This design was run with modified .lib files in place of the original ASAP7 PDK's. Gate delays, capacitances and power were changed (see the excerpt below), so these are not the results of the original ASAP7. The PDK's .lef, .gds and wire RC files are unchanged.

[src/rtl/priority_encoder_rr.sv]
// priority_encoder_rr
//  Captures request pulses into a sticky pending vector and hands out one
//  encoded index per accepted valid/ready transfer. Highest index wins by
//  default; defining PE_ROUND_ROBIN_EN replaces that with a descending
//  round-robin search that starts just below the last accepted index.
//  Reset is synchronous and active-low.
module priority_encoder_rr #(
    parameter int N = 8
) (
    input  logic                 clk,
    input  logic                 rst_n,
    input  logic                 en,
    input  logic [N-1:0]         req,
    input  logic                 y_ready,
    output logic [$clog2(N)-1:0] y,
    output logic [N-1:0]         y_onehot,
    output logic                 y_valid,
    output logic [N-1:0]         pending
);

    localparam int W = $clog2(N);

    typedef enum logic [0:0] {
        IDLE = 1'b0,
        HOLD = 1'b1
    } state_t;

    state_t         state_r;
    logic [W-1:0]   y_r;
    logic [N-1:0]   y_onehot_r;
    logic           y_valid_r;
    logic [N-1:0]   pending_r;

    logic           accept_s;
    logic [N-1:0]   clr_s;
    logic [N-1:0]   cand_s;
    logic           cand_any_s;
    logic [W-1:0]   sel_s;
    logic [N-1:0]   sel_onehot_s;

`ifdef PE_ROUND_ROBIN_EN
    logic [W-1:0]   rr_ptr_r;
    logic [W-1:0]   rr_ptr_next_s;

    // Descending search from start with wrap-around; first hit wins.
    function automatic logic [W-1:0] pick_rr(input logic [N-1:0] c, input logic [W-1:0] start);
        logic [W-1:0] r;
        logic         found;
        int           t;
        r     = {W{1'b0}};
        found = 1'b0;
        for (int i = 0; i < N; i++) begin
            t = int'(start) - i;
            if (t < 0) begin
                t = t + N;
            end else begin
                t = t;
            end
            if (!found && c[W'(t)]) begin
                r     = W'(t);
                found = 1'b1;
            end else begin
                r     = r;
            end
        end
        return r;
    endfunction
`else
    // Highest set index wins; later (higher) hits overwrite earlier ones.
    function automatic logic [W-1:0] pick_fixed(input logic [N-1:0] c);
        logic [W-1:0] r;
        r = {W{1'b0}};
        for (int i = 0; i < N; i++) begin
            if (c[W'(i)]) begin
                r = W'(i);
            end else begin
                r = r;
            end
        end
        return r;
    endfunction
`endif

    // Next pending vector, candidate set and the winning index for this edge.
    always_comb begin
        accept_s = y_valid_r & y_ready;
        if (accept_s) begin
            clr_s = y_onehot_r;
        end else begin
            clr_s = {N{1'b0}};
        end
        if (en) begin
            cand_s = (pending_r & ~clr_s) | req;
        end else begin
            cand_s = pending_r & ~clr_s;
        end
        cand_any_s = |cand_s;
`ifdef PE_ROUND_ROBIN_EN
        // The grant loaded on an accepting edge must already see the advanced pointer.
        if (accept_s) begin
            if (y_r == {W{1'b0}}) begin
                rr_ptr_next_s = W'(N - 1);
            end else begin
                rr_ptr_next_s = y_r - W'(1);
            end
        end else begin
            rr_ptr_next_s = rr_ptr_r;
        end
        sel_s = pick_rr(cand_s, rr_ptr_next_s);
`else
        sel_s = pick_fixed(cand_s);
`endif
        sel_onehot_s = {{(N-1){1'b0}}, 1'b1} << sel_s;
    end

`ifdef PE_ROUND_ROBIN_EN
    // Round-robin pointer: restarts at the top index after reset.
    always_ff @(posedge clk) begin
        if (!rst_n) begin
            rr_ptr_r <= W'(N - 1);
        end else begin
            rr_ptr_r <= rr_ptr_next_s;
        end
    end
`endif

    // Grant FSM: IDLE waits for a candidate, HOLD keeps the grant until accepted.
    always_ff @(posedge clk) begin
        if (!rst_n) begin
            state_r    <= IDLE;
            y_r        <= {W{1'b0}};
            y_onehot_r <= {N{1'b0}};
            y_valid_r  <= 1'b0;
            pending_r  <= {N{1'b0}};
        end else begin
            pending_r <= cand_s;
            case (state_r)
                IDLE: begin
                    if (en && cand_any_s) begin
                        y_r        <= sel_s;
                        y_onehot_r <= sel_onehot_s;
                        y_valid_r  <= 1'b1;
                        state_r    <= HOLD;
                    end else begin
                        y_onehot_r <= {N{1'b0}};
                        y_valid_r  <= 1'b0;
                        state_r    <= IDLE;
                    end
                end
                HOLD: begin
                    if (y_ready) begin
                        if (en && cand_any_s) begin
                            y_r        <= sel_s;
                            y_onehot_r <= sel_onehot_s;
                            y_valid_r  <= 1'b1;
                            state_r    <= HOLD;
                        end else begin
                            y_onehot_r <= {N{1'b0}};
                            y_valid_r  <= 1'b0;
                            state_r    <= IDLE;
                        end
                    end else begin
                        state_r <= HOLD;
                    end
                end
                default: begin
                    y_r        <= {W{1'b0}};
                    y_onehot_r <= {N{1'b0}};
                    y_valid_r  <= 1'b0;
                    state_r    <= IDLE;
                end
            endcase
        end
    end

    assign y        = y_r;
    assign y_onehot = y_onehot_r;
    assign y_valid  = y_valid_r;
    assign pending  = pending_r;

endmodule

[config.mk]
export PLATFORM = asap7
export DESIGN_NAME = priority_encoder_rr
export DESIGN_NICKNAME = d
export VERILOG_FILES = /design/src/rtl/priority_encoder_rr.sv
export SDC_FILE = /design/constraint.sdc
export NUM_CORES = 1
export LEC_CHECK = 0
export ABC_AREA = 1
export BUFFER_PORTS_ARGS = -buffer_cell BUFx2_ASAP7_75t_R
export CAP_MARGIN = 20
export CELL_PAD_IN_SITES_DETAIL_PLACEMENT = 1
export CELL_PAD_IN_SITES_GLOBAL_PLACEMENT = 1
export CORE_MARGIN = 1.5
export CORE_UTILIZATION = 40
export CORNER = TC
export DETAILED_ROUTE_END_ITERATION = 8
export PLACE_DENSITY_LB_ADDON = 0.1
export SLEW_MARGIN = 25
export SYNTH_ARGS = -nofsm -noshare
export SYNTH_HDL_FRONTEND = slang
export SYNTH_SLANG_ARGS = --single-unit
export TC_NLDM_LIB_FILES = /design/modified/asap7sc7p5t_AO_RVT_TT_nldm_211120.lib /design/modified/asap7sc7p5t_INVBUF_RVT_TT_nldm_220122.lib /design/modified/asap7sc7p5t_OA_RVT_TT_nldm_211120.lib /design/modified/asap7sc7p5t_SIMPLE_RVT_TT_nldm_211120.lib /design/modified/asap7sc7p5t_SEQ_RVT_TT_nldm_220123.lib
[constraint.sdc]
# times in ps, capacitances in fF
create_clock -name clk -period 240 [get_ports clk]
set_input_delay 48 -clock clk [delete_from_list [all_inputs] [get_ports clk]]
set_output_delay 48 -clock clk [all_outputs]
set_load 10 [all_outputs]
[asap7_excerpts/config.mk]
# Some lines of asap7/config.mk
# The design's config.mk overrides what is set with ?=.
export DONT_USE_CELLS          = *x1p*_ASAP7* *xp*_ASAP7*
export DONT_USE_CELLS          += SDF* ICG*
export IO_PLACER_H             ?= M4
export IO_PLACER_V             ?= M5
export MIN_ROUTING_LAYER       ?= M2
export MIN_CLK_ROUTING_LAYER   ?= M4
export MAX_ROUTING_LAYER       ?= M7
[asap7_excerpts/tech.lef]
# Some lines of asap7/lef/asap7_tech_1x_201209.lef
LAYER M2
  TYPE ROUTING ;
  DIRECTION HORIZONTAL ;
  WIDTH 0.018 ;
  PITCH 0.045 0.036 ;
END M2
LAYER M3
  TYPE ROUTING ;
  DIRECTION VERTICAL ;
  PITCH 0.036 ;
  WIDTH 0.018 ;
END M3
LAYER M4
  TYPE ROUTING ;
  DIRECTION HORIZONTAL ;
  PITCH 0.048 ;
  WIDTH 0.024 ;
END M4
LAYER M5
  TYPE ROUTING ;
  DIRECTION VERTICAL ;
  PITCH 0.048 ;
  WIDTH 0.024 ;
END M5
LAYER M6
  TYPE ROUTING ;
  DIRECTION HORIZONTAL ;
  PITCH 0.064 ;
  WIDTH 0.032 ;
END M6
LAYER M7
  TYPE ROUTING ;
  DIRECTION VERTICAL ;
  PITCH 0.064 ;
  WIDTH 0.032 ;
  TYPE ROUTING ;
  DIRECTION VERTICAL ;
END M7
# Some lines of asap7/lef/asap7sc7p5t_28_R_1x_220121a.lef
SITE asap7sc7p5t
  CLASS CORE ;
  SIZE 0.054 BY 0.270 ;
END asap7sc7p5t
[asap7_excerpts/setRC.tcl]
# Some lines of asap7/setRC.tcl
# kohm/um and fF/um, for estimates until the routed wires are extracted.
set_layer_rc -layer M2 -resistance 4.62311E-02 -capacitance 1.84542E-01
set_layer_rc -layer M3 -resistance 3.63251E-02 -capacitance 1.53955E-01
set_layer_rc -layer M4 -resistance 2.03083E-02 -capacitance 1.89434E-01
set_layer_rc -layer M5 -resistance 1.93005E-02 -capacitance 1.71593E-01
set_layer_rc -layer M6 -resistance 1.18619E-02 -capacitance 1.76146E-01
set_layer_rc -layer M7 -resistance 1.25311E-02 -capacitance 1.47030E-01
set_wire_rc -signal -resistance 3.23151E-02 -capacitance 1.73323E-01
set_wire_rc -clock -resistance 5.13971E-02 -capacitance 1.44549E-01
[asap7_excerpts/modified/cells.lib]
/* modified .lib (not the original values) */
/* Excerpt of the modified library that the flow read. Cells: for some kinds of gate, the type with
   the most total area after synthesis. Some cells of the worst setup path after synthesis are
   included. Some of that path's arcs have their delay table, with only the index points near the
   path's slews and loads. Of an arc's conditions, only those that set its delay on the path are
   kept. Further tables are examples, with their first few index points only. All files have the
   units and conditions of the first. Everything else is left out. */
/* /design/modified/asap7sc7p5t_AO_RVT_TT_nldm_211120.lib (modified) */
library (asap7sc7p5t_AO_RVT_TT_nldm_211120) {
  delay_model : table_lookup;
  capacitive_load_unit (1,ff);
  leakage_power_unit : "1pW";
  time_unit : "1ps";
  voltage_unit : "1V";
  nom_voltage : 0.7;
  lu_table_template (delay_template_7x7_x1) {
    variable_1 : input_net_transition;
    variable_2 : total_output_net_capacitance;
  }
  power_lut_template (power_template_7x7_x1) {
    variable_1 : input_transition_time;
    variable_2 : total_output_net_capacitance;
  }
  cell (AOI21x1_ASAP7_75t_R) {
    area : 0.11664;
    leakage_power () {
      value : 134.577;
    }
    pin (Y) {
      direction : output;
      function : "(!A1 * !B) + (!A2 * !B)";
      timing () {
        related_pin : "B";
        timing_sense : negative_unate;
        timing_type : combinational;
        when : "(A1 * !A2)";
        cell_rise (delay_template_7x7_x1) {
          index_1 ("40, 80, 160");
          index_2 ("0.72, 1.44, 2.88");
          values ( \
            "12.2688, 14.9071, 19.2556", \
            "15.9352, 19.4456, 25.304", \
            "20.7377, 25.4374, 33.3767" \
          );
        }
      }
      internal_power () {
        related_pin : "B";
        when : "(!A1 * !A2)";
        rise_power (power_template_7x7_x1) {
          index_1 ("5, 10");
          index_2 ("0.36, 0.72");
          values ( \
            "0.243511, 0.2473", \
            "0.237996, 0.242708" \
          );
        }
      }
    }
    pin (A1) {
      direction : input;
      capacitance : 0.934517;
      rise_capacitance : 0.923017;
      fall_capacitance : 0.934517;
    }
    pin (A2) {
      direction : input;
      capacitance : 0.809163;
      rise_capacitance : 0.809163;
      fall_capacitance : 0.808471;
    }
    pin (B) {
      direction : input;
      capacitance : 0.952871;
      rise_capacitance : 0.952871;
      fall_capacitance : 0.951216;
    }
  }
}
/* /design/modified/asap7sc7p5t_INVBUF_RVT_TT_nldm_220122.lib (modified) */
library (asap7sc7p5t_INVBUF_RVT_TT_nldm_211120) {
  lu_table_template (delay_template_7x7_x1) {
    variable_1 : input_net_transition;
    variable_2 : total_output_net_capacitance;
  }
  cell (BUFx2_ASAP7_75t_R) {
    area : 0.0729;
    leakage_power () {
      value : 99.591;
    }
    pin (Y) {
      direction : output;
      function : "A";
      timing () {
        related_pin : "A";
        timing_sense : positive_unate;
        timing_type : combinational;
        cell_rise (delay_template_7x7_x1) {
          index_1 ("5, 10");
          index_2 ("1.44, 2.88, 5.76");
          values ( \
            "11.6546, 13.9364, 18.0482", \
            "12.878, 15.1118, 19.299" \
          );
        }
      }
    }
    pin (A) {
      direction : input;
      capacitance : 0.443452;
      rise_capacitance : 0.443452;
      fall_capacitance : 0.443411;
    }
  }
  cell (INVx1_ASAP7_75t_R) {
    area : 0.04374;
    leakage_power () {
      value : 26.6026;
    }
    pin (Y) {
      direction : output;
      function : "!A";
      timing () {
        related_pin : "A";
        timing_sense : negative_unate;
        timing_type : combinational;
        cell_fall (delay_template_7x7_x1) {
          index_1 ("10, 20");
          index_2 ("5.76, 11.52, 23.04");
          values ( \
            "17.8704, 31.6431, 59.2454", \
            "20.4958, 34.3353, 61.8156" \
          );
        }
      }
    }
    pin (A) {
      direction : input;
      capacitance : 0.619928;
      rise_capacitance : 0.619928;
      fall_capacitance : 0.619647;
    }
  }
}
/* /design/modified/asap7sc7p5t_OA_RVT_TT_nldm_211120.lib (modified) */
library (asap7sc7p5t_OA_RVT_TT_nldm_211120) {
  lu_table_template (delay_template_7x7_x1) {
    variable_1 : input_net_transition;
    variable_2 : total_output_net_capacitance;
  }
  cell (OA21x2_ASAP7_75t_R) {
    area : 0.10206;
    leakage_power () {
      value : 142.258;
    }
    pin (Y) {
      direction : output;
      function : "(A1 * B) + (A2 * B)";
      timing () {
        related_pin : "A1";
        timing_sense : positive_unate;
        timing_type : combinational;
        cell_rise (delay_template_7x7_x1) {
          index_1 ("5, 10");
          index_2 ("1.44, 2.88");
          values ( \
            "18.7211, 21.9943", \
            "20.0709, 23.3419" \
          );
        }
      }
    }
    pin (A1) {
      direction : input;
      capacitance : 0.610152;
      rise_capacitance : 0.601859;
      fall_capacitance : 0.610152;
    }
    pin (A2) {
      direction : input;
      capacitance : 0.64338;
      rise_capacitance : 0.642316;
      fall_capacitance : 0.64338;
    }
    pin (B) {
      direction : input;
      capacitance : 0.629919;
      rise_capacitance : 0.629919;
      fall_capacitance : 0.621622;
    }
  }
}
/* /design/modified/asap7sc7p5t_SIMPLE_RVT_TT_nldm_211120.lib (modified) */
library (asap7sc7p5t_SIMPLE_RVT_TT_nldm_211120) {
  lu_table_template (delay_template_7x7_x1) {
    variable_1 : input_net_transition;
    variable_2 : total_output_net_capacitance;
  }
  power_lut_template (power_template_7x7_x1) {
    variable_1 : input_transition_time;
    variable_2 : total_output_net_capacitance;
  }
  cell (AND2x2_ASAP7_75t_R) {
    area : 0.08748;
    leakage_power () {
      value : 121.327;
    }
    pin (Y) {
      direction : output;
      function : "(A * B)";
    }
    pin (A) {
      direction : input;
      capacitance : 0.381828;
      rise_capacitance : 0.381828;
      fall_capacitance : 0.371381;
    }
    pin (B) {
      direction : input;
      capacitance : 0.415794;
      rise_capacitance : 0.41556;
      fall_capacitance : 0.415794;
    }
  }
  cell (AND4x1_ASAP7_75t_R) {
    area : 0.10206;
    pin (Y) {
      direction : output;
      function : "(A * B * C * D)";
      timing () {
        related_pin : "D";
        timing_sense : positive_unate;
        timing_type : combinational;
        cell_rise (delay_template_7x7_x1) {
          index_1 ("5, 10, 20");
          index_2 ("0.72, 1.44, 2.88");
          values ( \
            "18.3449, 20.9244, 25.2559", \
            "18.9081, 21.4873, 25.8155", \
            "19.8743, 22.4493, 26.7746" \
          );
        }
      }
    }
    pin (A) {
      direction : input;
      capacitance : 0.46975;
      rise_capacitance : 0.468836;
      fall_capacitance : 0.46975;
    }
    pin (B) {
      direction : input;
      capacitance : 0.436492;
      rise_capacitance : 0.436492;
      fall_capacitance : 0.427524;
    }
    pin (C) {
      direction : input;
      capacitance : 0.43395;
      rise_capacitance : 0.43395;
      fall_capacitance : 0.423511;
    }
    pin (D) {
      direction : input;
      capacitance : 0.448545;
      rise_capacitance : 0.448545;
      fall_capacitance : 0.438294;
    }
  }
  cell (NAND2x1_ASAP7_75t_R) {
    area : 0.08748;
    leakage_power () {
      value : 58.3907;
    }
    pin (Y) {
      direction : output;
      function : "(!A) + (!B)";
      timing () {
        related_pin : "A";
        timing_sense : negative_unate;
        timing_type : combinational;
        cell_rise (delay_template_7x7_x1) {
          index_1 ("5, 10, 20");
          index_2 ("0.72, 1.44");
          values ( \
            "10.0658, 12.9411", \
            "11.7297, 14.6994", \
            "15.2782, 18.1919" \
          );
        }
      }
    }
    pin (A) {
      direction : input;
      capacitance : 0.831754;
      rise_capacitance : 0.831754;
      fall_capacitance : 0.801336;
    }
    pin (B) {
      direction : input;
      capacitance : 0.831878;
      rise_capacitance : 0.830628;
      fall_capacitance : 0.831878;
    }
  }
  cell (NOR2x1_ASAP7_75t_R) {
    area : 0.08748;
    leakage_power () {
      value : 49.2377;
    }
    pin (Y) {
      direction : output;
      function : "(!A * !B)";
      internal_power () {
        related_pin : "B";
        rise_power (power_template_7x7_x1) {
          index_1 ("5, 10, 20");
          index_2 ("0.72, 1.44");
          values ( \
            "0.150533, 0.153484", \
            "0.145761, 0.1503", \
            "0.142484, 0.144903" \
          );
        }
      }
    }
    pin (A) {
      direction : input;
      capacitance : 0.791074;
      rise_capacitance : 0.761357;
      fall_capacitance : 0.791074;
    }
    pin (B) {
      direction : input;
      capacitance : 0.803572;
      rise_capacitance : 0.803572;
      fall_capacitance : 0.801621;
    }
  }
  cell (NOR2x2_ASAP7_75t_R) {
    area : 0.1458;
    pin (Y) {
      direction : output;
      function : "(!A * !B)";
      timing () {
        related_pin : "B";
        timing_sense : negative_unate;
        timing_type : combinational;
        cell_rise (delay_template_7x7_x1) {
          index_1 ("10, 20");
          index_2 ("1.44, 2.88");
          values ( \
            "8.2095, 10.6849", \
            "10.3154, 13.2883" \
          );
        }
      }
    }
    pin (A) {
      direction : input;
      capacitance : 1.52532;
      rise_capacitance : 1.47149;
      fall_capacitance : 1.52532;
    }
    pin (B) {
      direction : input;
      capacitance : 1.62016;
      rise_capacitance : 1.62016;
      fall_capacitance : 1.61438;
    }
  }
  cell (TIELOx1_ASAP7_75t_R) {
    area : 0.04374;
    leakage_power () {
      value : 1.24169;
    }
    pin (L) {
      direction : output;
      function : "0";
    }
  }
}
/* /design/modified/asap7sc7p5t_SEQ_RVT_TT_nldm_220123.lib (modified) */
library (asap7sc7p5t_SEQ_RVT_TT_nldm_220123) {
  lu_table_template (delay_template_7x7) {
    variable_1 : input_net_transition;
    variable_2 : total_output_net_capacitance;
  }
  power_lut_template (passive_power_template_7x1) {
    variable_1 : input_transition_time;
  }
  cell (DFFHQNx1_ASAP7_75t_R) {
    area : 0.2916;
    leakage_power () {
      value : 151.626;
    }
    pin (QN) {
      direction : output;
      function : "IQN";
      timing () {
        related_pin : "CLK";
        timing_sense : non_unate;
        timing_type : rising_edge;
        cell_rise (delay_template_7x7) {
          index_1 ("5, 10");
          index_2 ("0.72, 1.44, 2.88");
          values ( \
            "50.6364, 55.8992, 64.4705", \
            "52.5002, 57.7689, 66.342" \
          );
        }
      }
    }
    pin (CLK) {
      direction : input;
      capacitance : 0.365547;
      rise_capacitance : 0.36534;
      fall_capacitance : 0.365547;
      internal_power () {
        when : "(!D * !QN)";
        fall_power (passive_power_template_7x1) {
          index_1 ("5, 10, 20");
          values ( \
            "0.338564, 0.336539, 0.333059" \
          );
        }
      }
    }
    pin (D) {
      direction : input;
      capacitance : 0.430293;
      rise_capacitance : 0.430293;
      fall_capacitance : 0.427894;
    }
    ff (IQN,IQNN) {
      clocked_on : "CLK";
      next_state : "!D";
    }
  }
}
(results with the modified .lib)
* Use of the excerpt's cells after synthesis
Cells by type:
- DFFHQNx1 | count 16, total area 4.666 um^2
- AOI21x1 | count 16, total area 1.866 um^2
- NOR2x1 | count 15, total area 1.312 um^2
- INVx1 | count 18, total area 0.787 um^2
- NOR2x2 | count 5, total area 0.729 um^2
- AND2x2 | count 6, total area 0.525 um^2
- BUFx2 | count 6, total area 0.437 um^2
- OA21x2 | count 4, total area 0.408 um^2
- NAND2x1 | count 2, total area 0.175 um^2
- AND4x1 | count 1, total area 0.102 um^2
- TIELOx1 | count 1, total area 0.044 um^2
- types not in the excerpt (8) | count 11, total area 1.021 um^2
- all cells | count 101, total area 12.072 um^2

* Slew, load and delay along the worst setup path after synthesis
Ideal clock, no wire load.
Launch: path kind reg2reg, clock arrival at the launching flip-flop 0.0 ps
Arc by arc:
- DFFHQNx1 | timing arc CLK->QN, edge in and out rise->rise, slew at the input 0.0 ps, load capacitance 0.62 fF, cell delay 48.0 ps
- INVx1 | timing arc A->Y, edge in and out rise->fall, slew at the input 18.3 ps, load capacitance 10.95 fF, cell delay 32.5 ps
- AOI21x1 | timing arc B->Y, edge in and out fall->rise, slew at the input 55.3 ps, load capacitance 1.25 fF, cell delay 15.9 ps
- AND4x1 | timing arc D->Y, edge in and out rise->rise, slew at the input 18.4 ps, load capacitance 0.42 fF, cell delay 18.6 ps
- AND2x2 | timing arc B->Y, edge in and out rise->rise, slew at the input 7.5 ps, load capacitance 1.85 fF, cell delay 13.2 ps
- AOI21x1 | timing arc A1->Y, edge in and out rise->fall, slew at the input 8.4 ps, load capacitance 3.67 fF, cell delay 11.3 ps
- INVx1 | timing arc A->Y, edge in and out fall->rise, slew at the input 18.2 ps, load capacitance 0.81 fF, cell delay 8.5 ps
- AOI21x1 | timing arc A2->Y, edge in and out rise->fall, slew at the input 9.4 ps, load capacitance 1.61 fF, cell delay 7.4 ps
- NOR2x2 | timing arc B->Y, edge in and out fall->rise, slew at the input 14.2 ps, load capacitance 0.43 fF, cell delay 7.2 ps
At the end point: arrival time 162.6 ps, required time 223.1 ps, slack 60.5 ps

(results with the modified .lib)
==> summary.txt <==
Status
  – Outcome: completed

Timing
  – Rel. slew slack: between 70% and 80%
  – Max Slew Vio Count: 0
  – Slack of the critical path: between 50 and 60 ps
  – Fin. Hold Viols: 0
  – Tcrit/Tclk final: roughly 75%
  – RSZ-0062 raised after global routing: no
  – Clock Skews: 1.59 ps
  – Hold slack final: between 20 and 30 ps
  – Post-route setup TNS: 0 ps
  – F_max: between 5000 and 6000 MHz
  – Worst-margin pin slew: between 80 and 90 ps
  – Setup-failing EPs final: 0
  – Final Critical Period: ~180 ps

CTS
  – Num CTS Buffers: 3
  – Post_cts resized: 0
  – Reg clk slew, reported paths: 17 ps
  – Postcts setup bufs: 0
  – Clock Sinks: 16
  – Hold_buf cts: 0
  – CTS tree: built
  – Clock Tree Buf Depth: 2
  – Clock latency on the worst-skew pair: between 20 and 30 ps
  – H-tree Lvls: 1
  – Root buf cell: BUFx2

Drt
  – Final ANT Viol Nets: 0
  – Post-Route WL: roughly 240 microns
  – Vias/cell: 4.99
  – # DRC: 0
  – Via count: between 800 and 900
  – Wire per inst: approximately 1.4 microns
  – Drt first pass iters: 2
  – First DRT Iteration DRCs: 4

Die
  – Die Ht: between 8 and 9 microns
  – Num rows: 19
  – Starting Density: 43.1%
  – Die Footprint: between 70 and 80 sq um
  – Overall die width: 8.49 microns
  – Top Ports: 32
  – Total core area: approximately 28 sq um

Finish
  – Multi-input gate area: between 5 and 6 sq um
  – Ant. Diodes: 0
  – Filler cell count: 227
  – Non-Filler Instances: 166
  – Layout Nets: 141
  – Commonest cells after routing, fill and taps aside: BUFx2, INVx1, AOI21x1, DFFHQNx1, NOR2x1
  – Area Growth Syn to Fin: 25.0%
  – Share of layout cells above drive strength 1: 40.6%
  – Commonest non-fill, non-tap cell in the layout: BUFx2
  – Register area: approximately 4.7 sq um

Setup path
  – Critical path endpoint: y[0]
  – Setup crit start: y_valid
  – CP Depth: 8
  – Worst path cell trace: NOR2x2 > AOI21x1 > NOR2x2 > AND3x2 > AOI21x1 > NOR2x1 > INVx1 > AND2x4
  – Crit start category: flop
  – WS Path Type: reg2reg
  – Critical Path AT: between 150 and 200 ps
  – Reg-to-Reg Start: y_valid
  – Slowest cell on crit path: DFFHQNx1
  – Slowest Stage Delay on Critical Path: roughly 65 ps
  – Setup slack, reg-to-reg: between 50 and 60 ps
  – CP Capture Type: flop
  – CP required: between 200 and 300 ps
  – Worst R2R End: y[0]
  – CP max FO: 5
  – CP delay by family, top: simple AND/OR/NAND/NOR gates
  – Worst R2R Path Depth: 8
  – Number of buffers and inverters on the critical path: 1

Power and ir drop
  – Pleak: about 8.4 nW
  – Maximum vdd ir drop: approximately 5.3 mV
  – Pwr Density: around 9800 nW/um^2

Placement
  – GP Congestion: around 0.50
  – I/O Buffers: 26
  – Pre-CTS setup slack: roughly 57 ps
  – Dpl cells: roughly 160
  – Hpwl dp: roughly 200 microns

Min path
  – Hold depth: 3
  – HP Start: req[0]
  – Type of the most critical hold path: in2reg

Global routing
  – Vias in the first global route: about 910
  – All-Layer GR Usage: about 4.4%
  – First-pass GRT wire length: 392 microns
  – Gr ovfl total: 0
  – Pin count of the biggest net entering global routing: 13

Yosys
  – Unique masters post-synth: 19
  – Yosys reg bits: 16
  – Ranking of synthesized cells by area: DFFHQNx1, AOI21x1, NOR2x1, INVx1, NOR2x2
  – Adder-cell share of the synthesized area: 0%
  – Synth top area share: ~39%
  – Sequential fraction of the synthesis area: 38.6%
  – Ys Warns: 1
  – Largest family of logic cells by synthesized area: simple AND/OR/NAND/NOR gates
  – Post-synthesis simple-gate area fraction: approximately a quarter
  – Largest area contributor in the netlist: DFFHQNx1
  – Avg Cell Area, Syn: 0.120 sq um
  – Mapped cell area: approximately 12 sq um
  – Gate Count Post-Synth: 101
  – Post-synthesis xor/xnor area fraction: 0%
  – Post-synthesis compound-gate area fraction: a little over a fifth

Run
  – Max-cap viol count: 0
-- layout make-up --
cell class / instances / share of cell area (%)
flip-flops and latches: 16 / 30.9
multi-input cells: 54 / 37.9
tie cells: 5 / 1.45
repair buffers: 26 / 12.6
well taps: 38 / 7.34
clock buffers: 4 / 2.61
inverters: 23 / 7.25
-- cells in the mapped netlist, drive strengths merged --
cell type	n
OAI21	1
AND3	2
AND2	7
AOI22	1
AND4	1
INV	23
OA21	4
NOR2	20
DFFHQN	16
NAND2	2
AOI21	16
TIELO	1
BUF	7
-- state kept, by name, indices dropped and copies added (netlist names) --
register	cells
pending	8
y_onehot	4
y	2
state_r	1
y_valid	1
-- report_power, final --
part,total [mW],switching [mW],internal [mW]
sequential,0.0526,0.00260,0.0500
combinational,0.0551,0.0414,0.0137
clock,0.0401,0.0205,0.0196
-- kinds of logic after synthesis --
family	Yosys count
compound gates	22
simple gates	32
flops	16
other cells	1
buf+inv	30
-- worst register-to-register path: cells and delay by family, from the launching register on --
kind,cells,stage delay [ps]
buffers and inverters,1,7
flip-flops,1,65
AO/OA/AOI/OAI,2,30
AND/OR/NAND/NOR,5,69
-- worst min path at each step --
stage / endpoint
3_5_place_dp: pending[6]
5_1_grt: pending[7]
4_1_cts: pending[0]
6_report: pending[0]
3_3_place_gp: pending[4]
2_1_floorplan: state_r
-- layer usage --
layer / routed length [microns] / global-route usage (%) / vias up
M7: 0 / 0 / -
M6: 0 / 0 / 0
M5: 25 / 2.98 / 0
M4: 14 / 1.88 / 23
M3: 103 / 8.23 / 42
M2: 93 / 8.51 / 416
M1: - / - / 347
-- metrics by stage --
stage,power [mW],util [%],area [sq um]
after CTS,0.149,53.9,15.1
final,0.148,53.9,15.1
after floorplan,0.101,-,12.2
after detailed placement,0.110,52.5,14.7
after global placement,0.109,52.5,14.7
after global routing,0.154,53.9,15.1
Note: power is estimated with default switching activity, not from simulation.
